==> src/rtl/apple_timing_seq.sv <==
// ---------------------------------------------------------------------------
// apple_timing_seq
//
// Master timing sequencer for the Apple II gate-level model. Runs from the
// 14.318 MHz master clock. It divides 14M into machine cycles, builds PHI0,
// Q3 and the DRAM strobes, and drives the controls of the 74S195 video/timing
// shift register. The PHI0-high half of the last machine cycle of each scan
// line is stretched so that the colour reference phase stays locked.
//
// Ports:
//   CLK_14M    in   master 14M clock, rising edge active
//   RST        in   asynchronous active-high reset
//   SR_MODE    in   0 = parallel load every cycle, 1 = shift only
//   PHI0       out  CPU phase 0
//   Q3         out  2 MHz asymmetric strobe
//   RASn       out  DRAM row strobe, active low
//   AXn        out  address mux select, low = column address
//   CASn       out  DRAM column strobe, active low
//   SR_SH_LDn  out  74S195 SH/LDn, low = parallel load
//   SR_J       out  74S195 J input
//   SR_K       out  74S195 K input
//   LONG_CYC   out  high throughout the stretched machine cycle
//   CYC_CNT    out  machine-cycle index within the scan line
//   CYC_START  out  one-tick pulse on tick 0 of every machine cycle
// ---------------------------------------------------------------------------
module apple_timing_seq #(
    parameter int HALF_TICKS   = 7,
    parameter int LONG_EXTRA   = 2,
    parameter int CYC_PER_LINE = 65
) (
    input  logic       CLK_14M,
    input  logic       RST,
    input  logic       SR_MODE,
    output logic       PHI0,
    output logic       Q3,
    output logic       RASn,
    output logic       AXn,
    output logic       CASn,
    output logic       SR_SH_LDn,
    output logic       SR_J,
    output logic       SR_K,
    output logic       LONG_CYC,
    output logic [6:0] CYC_CNT,
    output logic       CYC_START
);

    // Sequencer state. The output registers below present the decode of
    // this state one tick later, so every output (including CYC_CNT) stays
    // mutually aligned.
    logic       phase;
    logic [3:0] h;
    logic [6:0] cyc;

    logic       is_long;
    logic [3:0] half_len;
    logic       half_end;

    // Only the PHI0-high half of the last cycle of the line is stretched.
    always_comb begin
        is_long  = (cyc == 7'(CYC_PER_LINE - 1));
        half_len = 4'(HALF_TICKS);
        if (phase && is_long) begin
            half_len = 4'(HALF_TICKS + LONG_EXTRA);
        end
        half_end = (h == half_len - 4'd1);
    end

    // Tick-in-half counter, phase toggle, and machine-cycle counter that
    // advances on the high-to-low PHI0 transition.
    always_ff @(posedge CLK_14M or posedge RST) begin
        if (RST) begin
            phase <= 1'b0;
            h     <= 4'd0;
            cyc   <= 7'd0;
        end else begin
            if (half_end) begin
                h     <= 4'd0;
                phase <= ~phase;
                if (phase) begin
                    if (is_long) begin
                        cyc <= 7'd0;
                    end else begin
                        cyc <= cyc + 7'd1;
                    end
                end
            end else begin
                h <= h + 4'd1;
            end
        end
    end

    // Registered output decode. The same threshold rules apply in both
    // halves, so in the stretched half the strobes simply stay asserted
    // through the extra ticks. CYC_START is held low in reset, so its first
    // pulse appears on the first edge after reset is released. The load
    // pulse lands on the final tick of the PHI0-high half, whatever its
    // length, and is suppressed in shift-only mode.
    always_ff @(posedge CLK_14M or posedge RST) begin
        if (RST) begin
            PHI0      <= 1'b0;
            Q3        <= 1'b1;
            RASn      <= 1'b1;
            AXn       <= 1'b1;
            CASn      <= 1'b1;
            SR_SH_LDn <= 1'b1;
            SR_J      <= 1'b0;
            SR_K      <= 1'b1;
            LONG_CYC  <= 1'b0;
            CYC_CNT   <= 7'd0;
            CYC_START <= 1'b0;
        end else begin
            PHI0      <= phase;
            Q3        <= (h < 4'd4);
            RASn      <= ~(h >= 4'd2);
            AXn       <= ~(h >= 4'd3);
            CASn      <= ~(h >= 4'd4);
            SR_SH_LDn <= ~(phase && half_end && !SR_MODE);
            SR_J      <= 1'b0;
            SR_K      <= 1'b1;
            LONG_CYC  <= is_long;
            CYC_CNT   <= cyc;
            CYC_START <= (!phase && (h == 4'd0));
        end
    end

endmodule
==> config.mk <==
export PLATFORM = asap7
export DESIGN_NAME = apple_timing_seq
export DESIGN_NICKNAME = d
export VERILOG_FILES = /design/src/rtl/apple_timing_seq.sv
export SDC_FILE = /design/constraint.sdc
export NUM_CORES = 1
export LEC_CHECK = 0
export BUFFER_PORTS_ARGS = -buffer_cell BUFx2_ASAP7_75t_R
export CAP_MARGIN = 10
export CORE_MARGIN = 1
export CORE_UTILIZATION = 50
export CORNER = BC
export DETAILED_ROUTE_END_ITERATION = 12
export HOLD_SLACK_MARGIN = 3.0
export PLACE_DENSITY = 0.83
export SLEW_MARGIN = 0
export SYNTH_ARGS = -nofsm -noshare
export SYNTH_HDL_FRONTEND = slang
export SYNTH_SLANG_ARGS = --single-unit
export TNS_END_PERCENT = 100
==> constraint.sdc <==
# times in ps, capacitances in fF
create_clock -name CLK_14M -period 155 [get_ports CLK_14M]
set_input_delay 31 -clock CLK_14M [delete_from_list [all_inputs] [get_ports CLK_14M]]
set_output_delay 31 -clock CLK_14M [all_outputs]
set_load 1 [all_outputs]
Yosys cells after proc, flatten, opt, wreduce, memory -nomap -nowiden
Index checks and enable logic that the tools add are counted.
{ "op_classes": {"n_addsub": 3, "magnitude_cmp": 4, "n_eq_ne": 2, "muxes": 3, "bitwise": 5, "n_reduce_logical": 8} }
{ "ops": {"columns": ["op", "count"], "rows": [
  ["4-bit by 2-bit greater-or-equal comparator with 1-bit output (second input constant)", 2],
  ["4-bit two-way mux", 2],
  ["7-bit by 1-bit adder with 7-bit output (second input constant)", 1],
  ["7-bit equality test (second input constant)", 1],
  ["7-bit two-way mux", 1],
  ["1-bit NOT", 5],
  ["4-bit by 1-bit adder with 4-bit output (second input constant)", 1],
  ["4-bit equality test", 1],
  ["4-bit by 3-bit greater-or-equal comparator with 1-bit output (second input constant)", 1],
  ["1-bit logical AND", 4],
  ["4-bit zero test", 1],
  ["4-bit by 3-bit less-than comparator with 1-bit output (second input constant)", 1],
  ["4-bit by 1-bit subtractor with 4-bit output (second input constant)", 1],
  ["1-bit zero test", 2],
  ["2-bit AND reduction", 1]
]} }
{ "totals": {"ff_bits": 27, "inputBits": 3} }

Depth between registers and ports, before layout
Gate-level depths: netlist of run 1.
{ "depth": {"ltp_word": 8, "mapped_depth": 6, "ltp_nobuf": 6} }

Worst setup path after synthesis of run 1
Ideal clock, no wire load.
{ "synth_path": {"path_type": "flip-flop to flip-flop", "startpoint": "register cyc[2]", "endpoint": "register cyc[6]", "setup_ps": 14.7, "arrival_time_ps": 153.6, "slack_ps": -13.3, "path_stages_with_launch": 6, "n_path_buf": 0, "path_cell_list": "DFFASRHQNx1 AND4x2 NAND3x2 OR3x2 NAND2x1 AO22x2"} }
{ "synth_via": {"elab_chain_cells": 6, "elab_cells_between_ends": 8} }
{ "synth_rtl": {"columns": ["element", "line", "rtl"], "rows": [
  ["start: declaration", "52", "logic [6:0] cyc;"],
  ["start signal: assignment", "83", "cyc <= cyc + 7'd1;"],
  ["7-bit equality test", "60", "is_long = (cyc == 7'(CYC_PER_LINE - 1));"],
  ["1-bit logical AND", "62", "if (phase && is_long) begin"],
  ["4-bit two-way mux", "62", null],
  ["4-bit by 1-bit subtractor with 4-bit output", "65", "half_end = (h == half_len - 4'd1);"],
  ["4-bit equality test", "65", null],
  ["2-bit AND reduction (no line)", null, null]
]} }
Parallel ways exist; a longest one is shown, timed or not.
A chain may end at the register's enable or synchronous reset.

Worst setup path in the final report of run 1
{ "layout_path": {"startpoint": "register cyc[2]", "endpoint": "register h[2]"} }
{ "layout_via": {"elab_chain_cells": 6} }
{ "layout_rtl": {"columns": ["element", "line", "rtl"], "rows": [
  ["7-bit equality test", "60", null],
  ["via is_long", "54", "logic is_long;"],
  ["1-bit logical AND", "62", null],
  ["4-bit two-way mux", "62", null],
  ["4-bit by 1-bit subtractor with 4-bit output", "65", null],
  ["4-bit equality test", "65", null],
  ["4-bit two-way mux", "76", "if (half_end) begin"],
  ["end signal: assignment", "87", "h <= h + 4'd1;"],
  ["end: declaration", "51", "logic [3:0] h;"]
]} }
The timed path passes the listed nets, and every way through them passes these cells.

==> out/metrics.yaml, run 1 <==
routing:
  wirelength_microns: 280
  drc: 0
  vias: 1112
  ant_nets: 0
  drtPass1Iterations: 4
  drt_iter0_drc: 13
  wl_per_cell_microns: 1.28
  via_per_inst: 5.10
floorplanning:
  die_w_microns: 7.93
  die_y_microns: 7.93
  io_pins: 20
  placementRows: 21
  core_sq_um: 33.4
  initial_utilization: 0.526
  dieArea_sq_um: 62.8
setup_path:
  worstPathRequired_ps: 179
  worstSetupStartpointType: "register"
  slowest_stage: "DFFASRHQNx1"
  cp_num_cells: 6
  end_kind: "register"
  rrSetupSlack_ps: -15
  worst_path_dominant_cell_family: "simple AND/OR/NAND/NOR gates"
  crit_chain: "AND4x2, NAND3x2, INVx4, AO21x1, AO21x2, AND3x2"
  crit_end: "h[2]"
  criticalPathCategory: "register to register"
  reg2reg_from: "cyc[2]"
  max_stage_delay_ps: 49
  r2r_cells: 6
  cp.arrival_ps: 194
  r2r_end: "h[2]"
  startpoint: "cyc[2]"
  cp_max_fo: 4
  crit_buf_inv: 1
logic_synthesis:
  yosysSeqAreaShare: 0.561
  synth.distinct_cells: 35
  synth_top_cells_by_count: "DFFASRHQNx1, INVx1, AO21x1"
  synth_seq_cells: 26
  synth_area_per_cell_sq_um: 0.158
  synth_top_area_cell: "DFFASRHQNx1"
  synth_ff_type: "DFFASRHQNx1"
  synth-async-reset-ratio: 1.00
  ys.warnings.count: 1
  synthesis.area_sq_um: 17.6
  synth_top_area_frac: 0.561
  syn_inst: 111
  synth.most_common_cell: "DFFASRHQNx1"
  yosys-top-cells-area: "DFFASRHQNx1, INVx1, AO21x1, XNOR2x1, AND2x2"
power:
  netSwitchingFraction: 0.286
  comb_power_share: 0.050
  pwr_density_cell_mw_per_mm2: 13000
  irDropWorstVdd_v: 0.0107
  pwr-share-seq: 0.520
  power_uw: 303
  netSwitchingPower_uw: 86.5
  power.leakage_nw: 13.1
  pwr-share-clk: 0.429
  intPower_uw: 216
timing:
  period_share: 1.10
  setup_viol: 11
  fmax_ghz: 5.88
  slew_violations: 0
  skew_ps: 3.63
  worst_slew_pin_slew_ps: 53.0
  period_minus_slack_ps: 170
  whs_ps: 10.2
  relSlewSlack: 0.834
  grt_setup_unrepaired: "yes"
  setup_slack_ps: -15.1
  finalHoldViolCount: 0
layout:
  fin_util: 0.696
  n_fill_cell: 157
  n_antenna_cell: 0
  nNetsFinal: 180
  multiInputGateArea_sq_um: 5.89
  drive_above_1_share: 0.420
  seq_area_sq_um: 9.86
  syn_to_final_growth_pct: 32.3
grt:
  grt_pass1_wl_microns: 468
  gr-usage-all-layers: 0.0613
  grt_max_degree: 15
  grt_pass1_vias: 1090
  globalRoute.totalOverflow: 0
hold_path:
  hold_class: "input port to async pin"
status:
  status: "complete, but fails checks"
  violations: "setup timing"
clocking:
  cts.sinks: 26
  cts_tree: "done"
  clkLatencyLatePin_ps: 37
  cts_root_buf: "BUFx2"
  cts_made_buffers: 3
  clk_pin_slew_worst_paths_ps: 31
  cts_max_level: 1
  cts_buffer_depth: 2
placement:
  port_buffers: 17
  gp_congestion: 0.457
  post-place-ws_ps: -8.41
  hpwl_microns: 216
run:
  cap_violations: 0
worst min-delay path by stage:
stage / to
2_1_floorplan: SR_SH_LDn
3_3_place_gp: CYC_START
3_5_place_dp: CYC_START
4_1_cts: CYC_START
5_1_grt: PHI0
6_report: PHI0
power groups by stage:
| stage | registers [mW] | logic, mW | clock network (mW) |
|---|---|---|---|
| 2_1_floorplan | 0.163 | 0.0113 | 0 |
| 3_3_place_gp | 0.163 | 0.0136 | 0 |
| 3_5_place_dp | 0.163 | 0.0138 | 0 |
| 4_1_cts | 0.158 | 0.0149 | 0.131 |
| 5_1_grt | 0.158 | 0.0168 | 0.136 |
| 6_report | 0.158 | 0.0153 | 0.130 |
layer usage:
| metal | GRT usage | vias to the layer above | wire [microns] |
|---|---|---|---|
| M1 | - | 432 | - |
| M2 | 0.115 | 597 | 90 |
| M3 | 0.137 | 70 | 153 |
| M4 | 0.0193 | 13 | 24 |
| M5 | 0.0279 | 0 | 12 |
| M6 | 0 | 0 | 0 |
| M7 | 0 | - | 0 |
sequential cells by signal, indices dropped and copies added, names as in the netlist:
signal / cells
AXn: 1
h: 4
CYC_START: 1
phase: 1
CYC_CNT: 7
CASn: 1
LONG_CYC: 1
SR_SH_LDn: 1
RASn: 1
cyc: 7
PHI0: 1
metrics by stage:
stage / TNS (ps) / instances / cell area [sq um]
finish: -107 / 218 / 23.2
global route: -140 / 218 / 23.2
CTS: -85.7 / 216 / 23.0
detailed placement: -37.9 / 208 / 22.2
global placement: -24.8 / 208 / 22.2
floorplan: -59.2 / 137 / 18.8
layout make-up:
cell class              instances  area share
flip-flops and latches         26       0.424
multi-input cells              50       0.253
repair buffers                 42       0.146
inverters                      26      0.0540
well taps                      42      0.0527
tie cells                      28      0.0527
clock buffers                   4      0.0169
worst reg2reg max path: stages, from the launching register on:
cell         delay, ps
DFFASRHQNx1         49
AND4x2              31
NAND3x2             14
INVx4               10
AO21x1              14
AO21x2              18
AND3x2              22
logic make-up after synthesis:
| kind of cell | synth area share |
|---|---|
| other | 0.00498 |
| xor gates and xnor gates | 0.0573 |
| buffers and inverters | 0.111 |
| DFF | 0.561 |
| AOI/OAI and AO/OA | 0.0838 |
| and+or+nand+nor | 0.182 |
cell usage in the layout, fill, tap and decap left out, drive strengths merged:
cell type  instances
OR2                1
AOI22              1
AND4               2
OR3                4
TIEHI             27
XOR2               2
OR5                2
OAI21              2
INV               26
AND3               5
AND2               6
NAND2              4
TIELO              1
NOR2               4
DFFASRHQN         26
AO21               7
NAND3              1
BUF               46
OR4                1
AO22               1
OA21               2
XNOR2              4
AOI21              1
what timing repair did:
action                                  in CTS  in global routing
resized for setup                            1                  1
pin swaps                                    3                  6
cloned                                       0                  0
hold buffers                                 2                  0
setup buffers                                2                  2
endpoints found under the setup margin      11                 11
hold endpoints to repair                     3                  0
No activity file was read; power rests on OpenSTA's default activity.
==> run 2: changes to the inputs <==
PLACE_DENSITY = 0.75   (was 0.83)
==> run 2 against run 1 <==
  * The run still ends with setup timing unresolved
  * Combinational power about the same
  * Clock-buffer cell count fell by 1
  * Utilization down 0.35 points
  * Critical path depth fell by 2
  * Critical endpoint is now cyc[2]
  * Largest cell class unchanged
  * Highest routed layer unchanged
==> out/metrics.yaml, run 2 (synthesized netlist as in run 1, its figures left out) <==
placement:
  post-place-ws_ps: -8.77
  placed_area_sq_um: 22.3
  gp_congestion: 0.488
  hpwl_microns: 204
  port_buffers: 17
  place_inst: 209
setup_path:
  r2r_cells: 4
  r2r_end: "cyc[2]"
  reg2reg_from: "h[1]"
  worstPathRequired_ps: 178
  end_kind: "register"
  worstSetupStartpointType: "register"
  rrSetupSlack_ps: -13
  cp_max_fo: 4
  criticalPathCategory: "register to register"
  cp.arrival_ps: 191
layout:
  final_area_sq_um: 23.1
  layout.cells.non_filler: 217
  layout_common_cells: "TIEHIx1, DFFASRHQNx1, INVx1, BUFx2, BUFx3"
  nNetsFinal: 180
  syn_to_final_growth_pct: 31.6
  final_common_cell: "TIEHIx1"
  n_fill_cell: 171
  n_antenna_cell: 0
  reg.largest.list: "CYC_CNT x7, cyc x7, h x4"
  drive_above_1_share: 0.417
floorplanning:
  core_sq_um: 33.4
  placementRows: 21
  die_y_microns: 7.93
  initial_utilization: 0.526
  die_w_microns: 7.93
  dieArea_sq_um: 62.8
  io_pins: 20
timing:
  worst_slew_pin_slew_ps: 59.2
  grt_setup_unrepaired: "yes"
  setup_slack_ps: -12.9
  skew_ps: 3.38
  slew_violations: 0
  period_minus_slack_ps: 168
  fmax_ghz: 5.95
  relSlewSlack: 0.815
  setup_viol: 12
  period_share: 1.08
  finalHoldViolCount: 0
clocking:
  cts_max_level: 1
  cts_tree: "done"
  clk_pin_slew_worst_paths_ps: 29
  cts_root_buf: "BUFx2"
  cts.sinks: 26
  cts_buffer_depth: 2
  clkLatencyLatePin_ps: 36
  cts_made_buffers: 3
power:
  power.leakage_nw: 13.2
  comb_power_share: 0.056
  intPower_uw: 187
  netSwitchingFraction: 0.302
  irDropWorstVdd_v: 0.00884
  netSwitchingPower_uw: 81.2
  pwr-share-seq: 0.587
  pwr-share-clk: 0.357
  pwr_density_cell_mw_per_mm2: 11600
run:
  cap_violations: 0
routing:
  via_per_inst: 4.82
  drc: 0
  vias: 1046
  route.m3.wl_microns: 135
  drt_iter0_drc: 6
  wl_per_cell_microns: 1.19
  drtPass1Iterations: 2
  wirelength_microns: 259
  wl_m4_microns: 17
  wirelength_m2_microns: 98
  ant_nets: 0
grt:
  gr-usage-all-layers: 0.0571
  globalRoute.totalOverflow: 0
  grt_max_degree: 14
  grt_pass1_wl_microns: 451
  grt_pass1_vias: 1055
status:
  violations: "setup timing"
  status: "complete, but fails checks"
hold_path:
  hold_class: "input port to async pin"
==> run 2: layout make-up <==
cell class / instances / area, sq um / area share
Tie cell: 28 / 1.22 / 0.0530
Sequential cell: 26 / 9.86 / 0.426
Timing Repair Buffer: 42 / 3.46 / 0.149
Tap cell: 42 / 1.22 / 0.0530
Multi-Input combinational cell: 50 / 5.89 / 0.255
Inverter: 26 / 1.25 / 0.0542
Clock buffer: 3 / 0.219 / 0.00946
==> run 2: layer usage <==
layer,vias up,global-route usage,part of all wire
M7,-,0,0
M6,0,0,0
M5,0,0.0193,0.031
M4,13,0.0207,0.066
M3,38,0.120,0.52
M2,565,0.120,0.38
M1,430,-,-
==> run 2: power by group through the flow <==
stage | Sequential [mW] | Clock, mW | Combinational [mW]
5_1_grt | 0.158 | 0.105 | 0.0165
3_3_place_gp | 0.163 | 0 | 0.0136
4_1_cts | 0.158 | 0.0982 | 0.0143
3_5_place_dp | 0.163 | 0 | 0.0138
2_1_floorplan | 0.163 | 0 | 0.0113
6_report | 0.158 | 0.0959 | 0.0150
==> run 2: worst max path at each step <==
stage               startpoint      to  slack [ps]  cells past startpoint
floorplan               cyc[2]  cyc[6]         -12                      5
global placement        cyc[4]  cyc[4]          -6                      5
detailed placement        h[1]  cyc[6]          -9                      5
CTS                     cyc[5]    h[2]         -12                      6
global route            cyc[5]    h[2]         -17                      6
finish                    h[1]  cyc[2]         -13                      4
==> run 2: critical path: stages, from the launching register on <==
cell and delay, ps:
DFFASRHQNx1 63, NOR2x2 12, AND4x2 32, AND3x4 25
XNOR2x2 22
==> run 2: metrics by stage <==
stage	TNS (ps)	utilization	hold WS [ps]	power (mW)
after floorplan	-59.2	-	32.3	0.174
after global placement	-26.1	0.669	41.8	0.176
after detailed placement	-41.3	0.669	42.3	0.176
after CTS	-86.6	0.686	3.07	0.270
after global routing	-138	0.693	12.2	0.279
final	-97.9	0.693	13.1	0.269
==> run 2: repair_timing <==
action | 4_1_cts | 5_1_grt
resized for setup | 2 | 1
setup buffers | 2 | 1
hold endpoints to repair | 3 | 1
endpoints found under the setup margin | 11 | 12
pin swaps | 10 | 3
hold buffers | 1 | 1
==> run 3: changes to the inputs <==
CORE_UTILIZATION = 55   (was 50)
PLACE_DENSITY = 0.79   (was 0.75)
clock period = 170 ps   (was 155 ps; I/O delays follow)
==> run 3 against run 2 <==
  * The run still ends with setup timing unresolved
  * Utilization is 3.7 points higher
  * Hold slack worse by 8.2 ps
  * Maximum frequency is 1.6% lower
  * Final area is 4.2% lower
  * Setup slack better by 12 ps
  * Clock-buffer cell count is 1 higher
  * Cell count is 5.5% lower
  * Largest power group unchanged
  * Sequential power is 9% lower
  * Power is 1.6% higher
==> out/metrics.yaml, run 3 (synthesized netlist as in run 1, its figures left out) <==
timing:
  whs_ps: 4.90
  setup_viol: 2
  setup_slack_ps: -0.601
  fmax_ghz: 5.86
  grt_setup_unrepaired: "yes"
  slew_violations: 0
  relSlewSlack: 0.715
  period_share: 1.00
  finalHoldViolCount: 0
  worst_slew_pin_slew_ps: 91.2
  period_minus_slack_ps: 171
  skew_ps: 3.79
floorplanning:
  dieArea_sq_um: 58.5
  initial_utilization: 0.579
  die_y_microns: 7.65
  core_sq_um: 30.3
  die_w_microns: 7.65
  io_pins: 20
  placementRows: 20
layout:
  syn_to_final_growth_pct: 26.1
  layout.cells.non_filler: 205
  n_fill_cell: 156
  nNetsFinal: 169
  layout_common_cells: "TIEHIx1, DFFASRHQNx1, INVx1, BUFx2, BUFx3"
  seq_area_sq_um: 9.86
  reg.largest.list: "CYC_CNT x7, cyc x7, h x4"
  multiInputGateArea_sq_um: 5.67
  n_antenna_cell: 0
  final_common_cell: "TIEHIx1"
  drive_above_1_share: 0.370
status:
  violations: "setup timing"
  status: "complete, but fails checks"
routing:
  wirelength_microns: 251
  ant_nets: 0
  wl_per_cell_microns: 1.22
  drtPass1Iterations: 3
  via_per_inst: 5.21
  drc: 0
  drt_iter0_drc: 13
  wl_m4_microns: 28
  wirelength_m2_microns: 80
  route.m3.wl_microns: 134
  vias: 1069
clocking:
  cts_resized: 0
  cts_buffer_depth: 2
  cts_root_buf: "BUFx2"
  clk_pin_slew_worst_paths_ps: 31
  cts_hold_buf: 0
  cts_max_level: 1
  cts_tree: "done"
  cts_made_buffers: 3
  cts.sinks: 26
  clkLatencyLatePin_ps: 37
hold_path:
  hold_class: "input port to register"
setup_path:
  criticalPathCategory: "register to register"
  cp_max_fo: 6
  worstPathRequired_ps: 195
  end_kind: "register"
  cp.arrival_ps: 196
  worstSetupStartpointType: "register"
power:
  power_uw: 273
  intPower_uw: 196
  netSwitchingPower_uw: 76.4
  comb_power_share: 0.046
  pwr-share-seq: 0.527
  pwr_density_cell_mw_per_mm2: 12300
  irDropWorstVdd_v: 0.00812
  netSwitchingFraction: 0.280
  power.leakage_nw: 12.1
  pwr-share-clk: 0.427
placement:
  gp_congestion: 0.488
  place_inst: 198
  port_buffers: 17
  hpwl_microns: 206
grt:
  grt_pass1_vias: 1042
  gr-usage-all-layers: 0.0569
  globalRoute.totalOverflow: 0
  grt_pass1_wl_microns: 437
  grt_max_degree: 15
run:
  cap_violations: 0
## run 3: cell types whose count changed in the layout (fill, tap and decap cells not counted)
cell and change:
AND3x4 -1, BUFx2 -2, AND3x2 +1, NAND2x2 -2, NAND2x1 +2, BUFx8 +1, BUFx6f +1, BUFx3 -10
## run 3: what timing repair did
item                                    in CTS  in global routing
endpoints found under the setup margin       5                  9
hold endpoints to repair                     0                  0
pin swaps                                    4                  3
setup buffers                                1                  2
## run 3: through the flow
step | setup TNS (ps) | instance area, sq um | setup WS [ps] | util
4_1_cts | -2.07 | 22.0 | -1.31 | 0.725
5_1_grt | -16.0 | 22.1 | -5.14 | 0.730
3_5_place_dp | 0 | 21.4 | 1.87 | 0.707
2_1_floorplan | 0 | 18.7 | 1.68 | -
6_report | -1.01 | 22.1 | -0.601 | 0.730
3_3_place_gp | 0 | 21.4 | 4.35 | 0.707
## run 3: final cells by class
class / instances / share of cell area
sequential: 26 / 0.445
timing repair buffer: 31 / 0.117
inverter: 26 / 0.0566
multi-input combinational: 50 / 0.256
clock buffer: 4 / 0.0178
tap: 40 / 0.0527
tie: 28 / 0.0553
## run 3: worst paths after layout
| check | startpoint | slack, ps | end | cells after the start |
|---|---|---|---|---|
| worst min register to register | phase | 42 | PHI0 | 1 |
| max in group asynchronous | RST | 104 | cyc[1] | 3 |
| worst max register to register | h[2] | -0.6 | cyc[6] | 5 |
| worst min-delay path | SR_MODE | 5 | SR_SH_LDn | 2 |
| worst max-delay path | h[2] | -0.6 | cyc[6] | 5 |
| min in group asynchronous | RST | 12 | cyc[6] | 2 |
## run 3: critical path: stages, from the launching register on
cell and delay (ps):
DFFASRHQNx1 61, NOR2x2 14, AND4x2 32, NAND2x1 16
NAND2x1 17, AO22x2 18
## run 3: power groups by stage
stage / sequential (mW) / clock, mW / combinational (mW)
6_report: 0.144 / 0.117 / 0.0126
5_1_grt: 0.144 / 0.123 / 0.0140
4_1_cts: 0.144 / 0.118 / 0.0125
3_5_place_dp: 0.148 / 0 / 0.0125
3_3_place_gp: 0.148 / 0 / 0.0123
2_1_floorplan: 0.148 / 0 / 0.0103
## run 3: metal layers
metal	vias to the layer above	part of all wire	GRT usage
M7	-	0	0
M6	0	0	0
M5	0	0.032	0.0180
M4	12	0.11	0.0205
M3	64	0.53	0.124
M2	582	0.32	0.115
M1	411	-	-
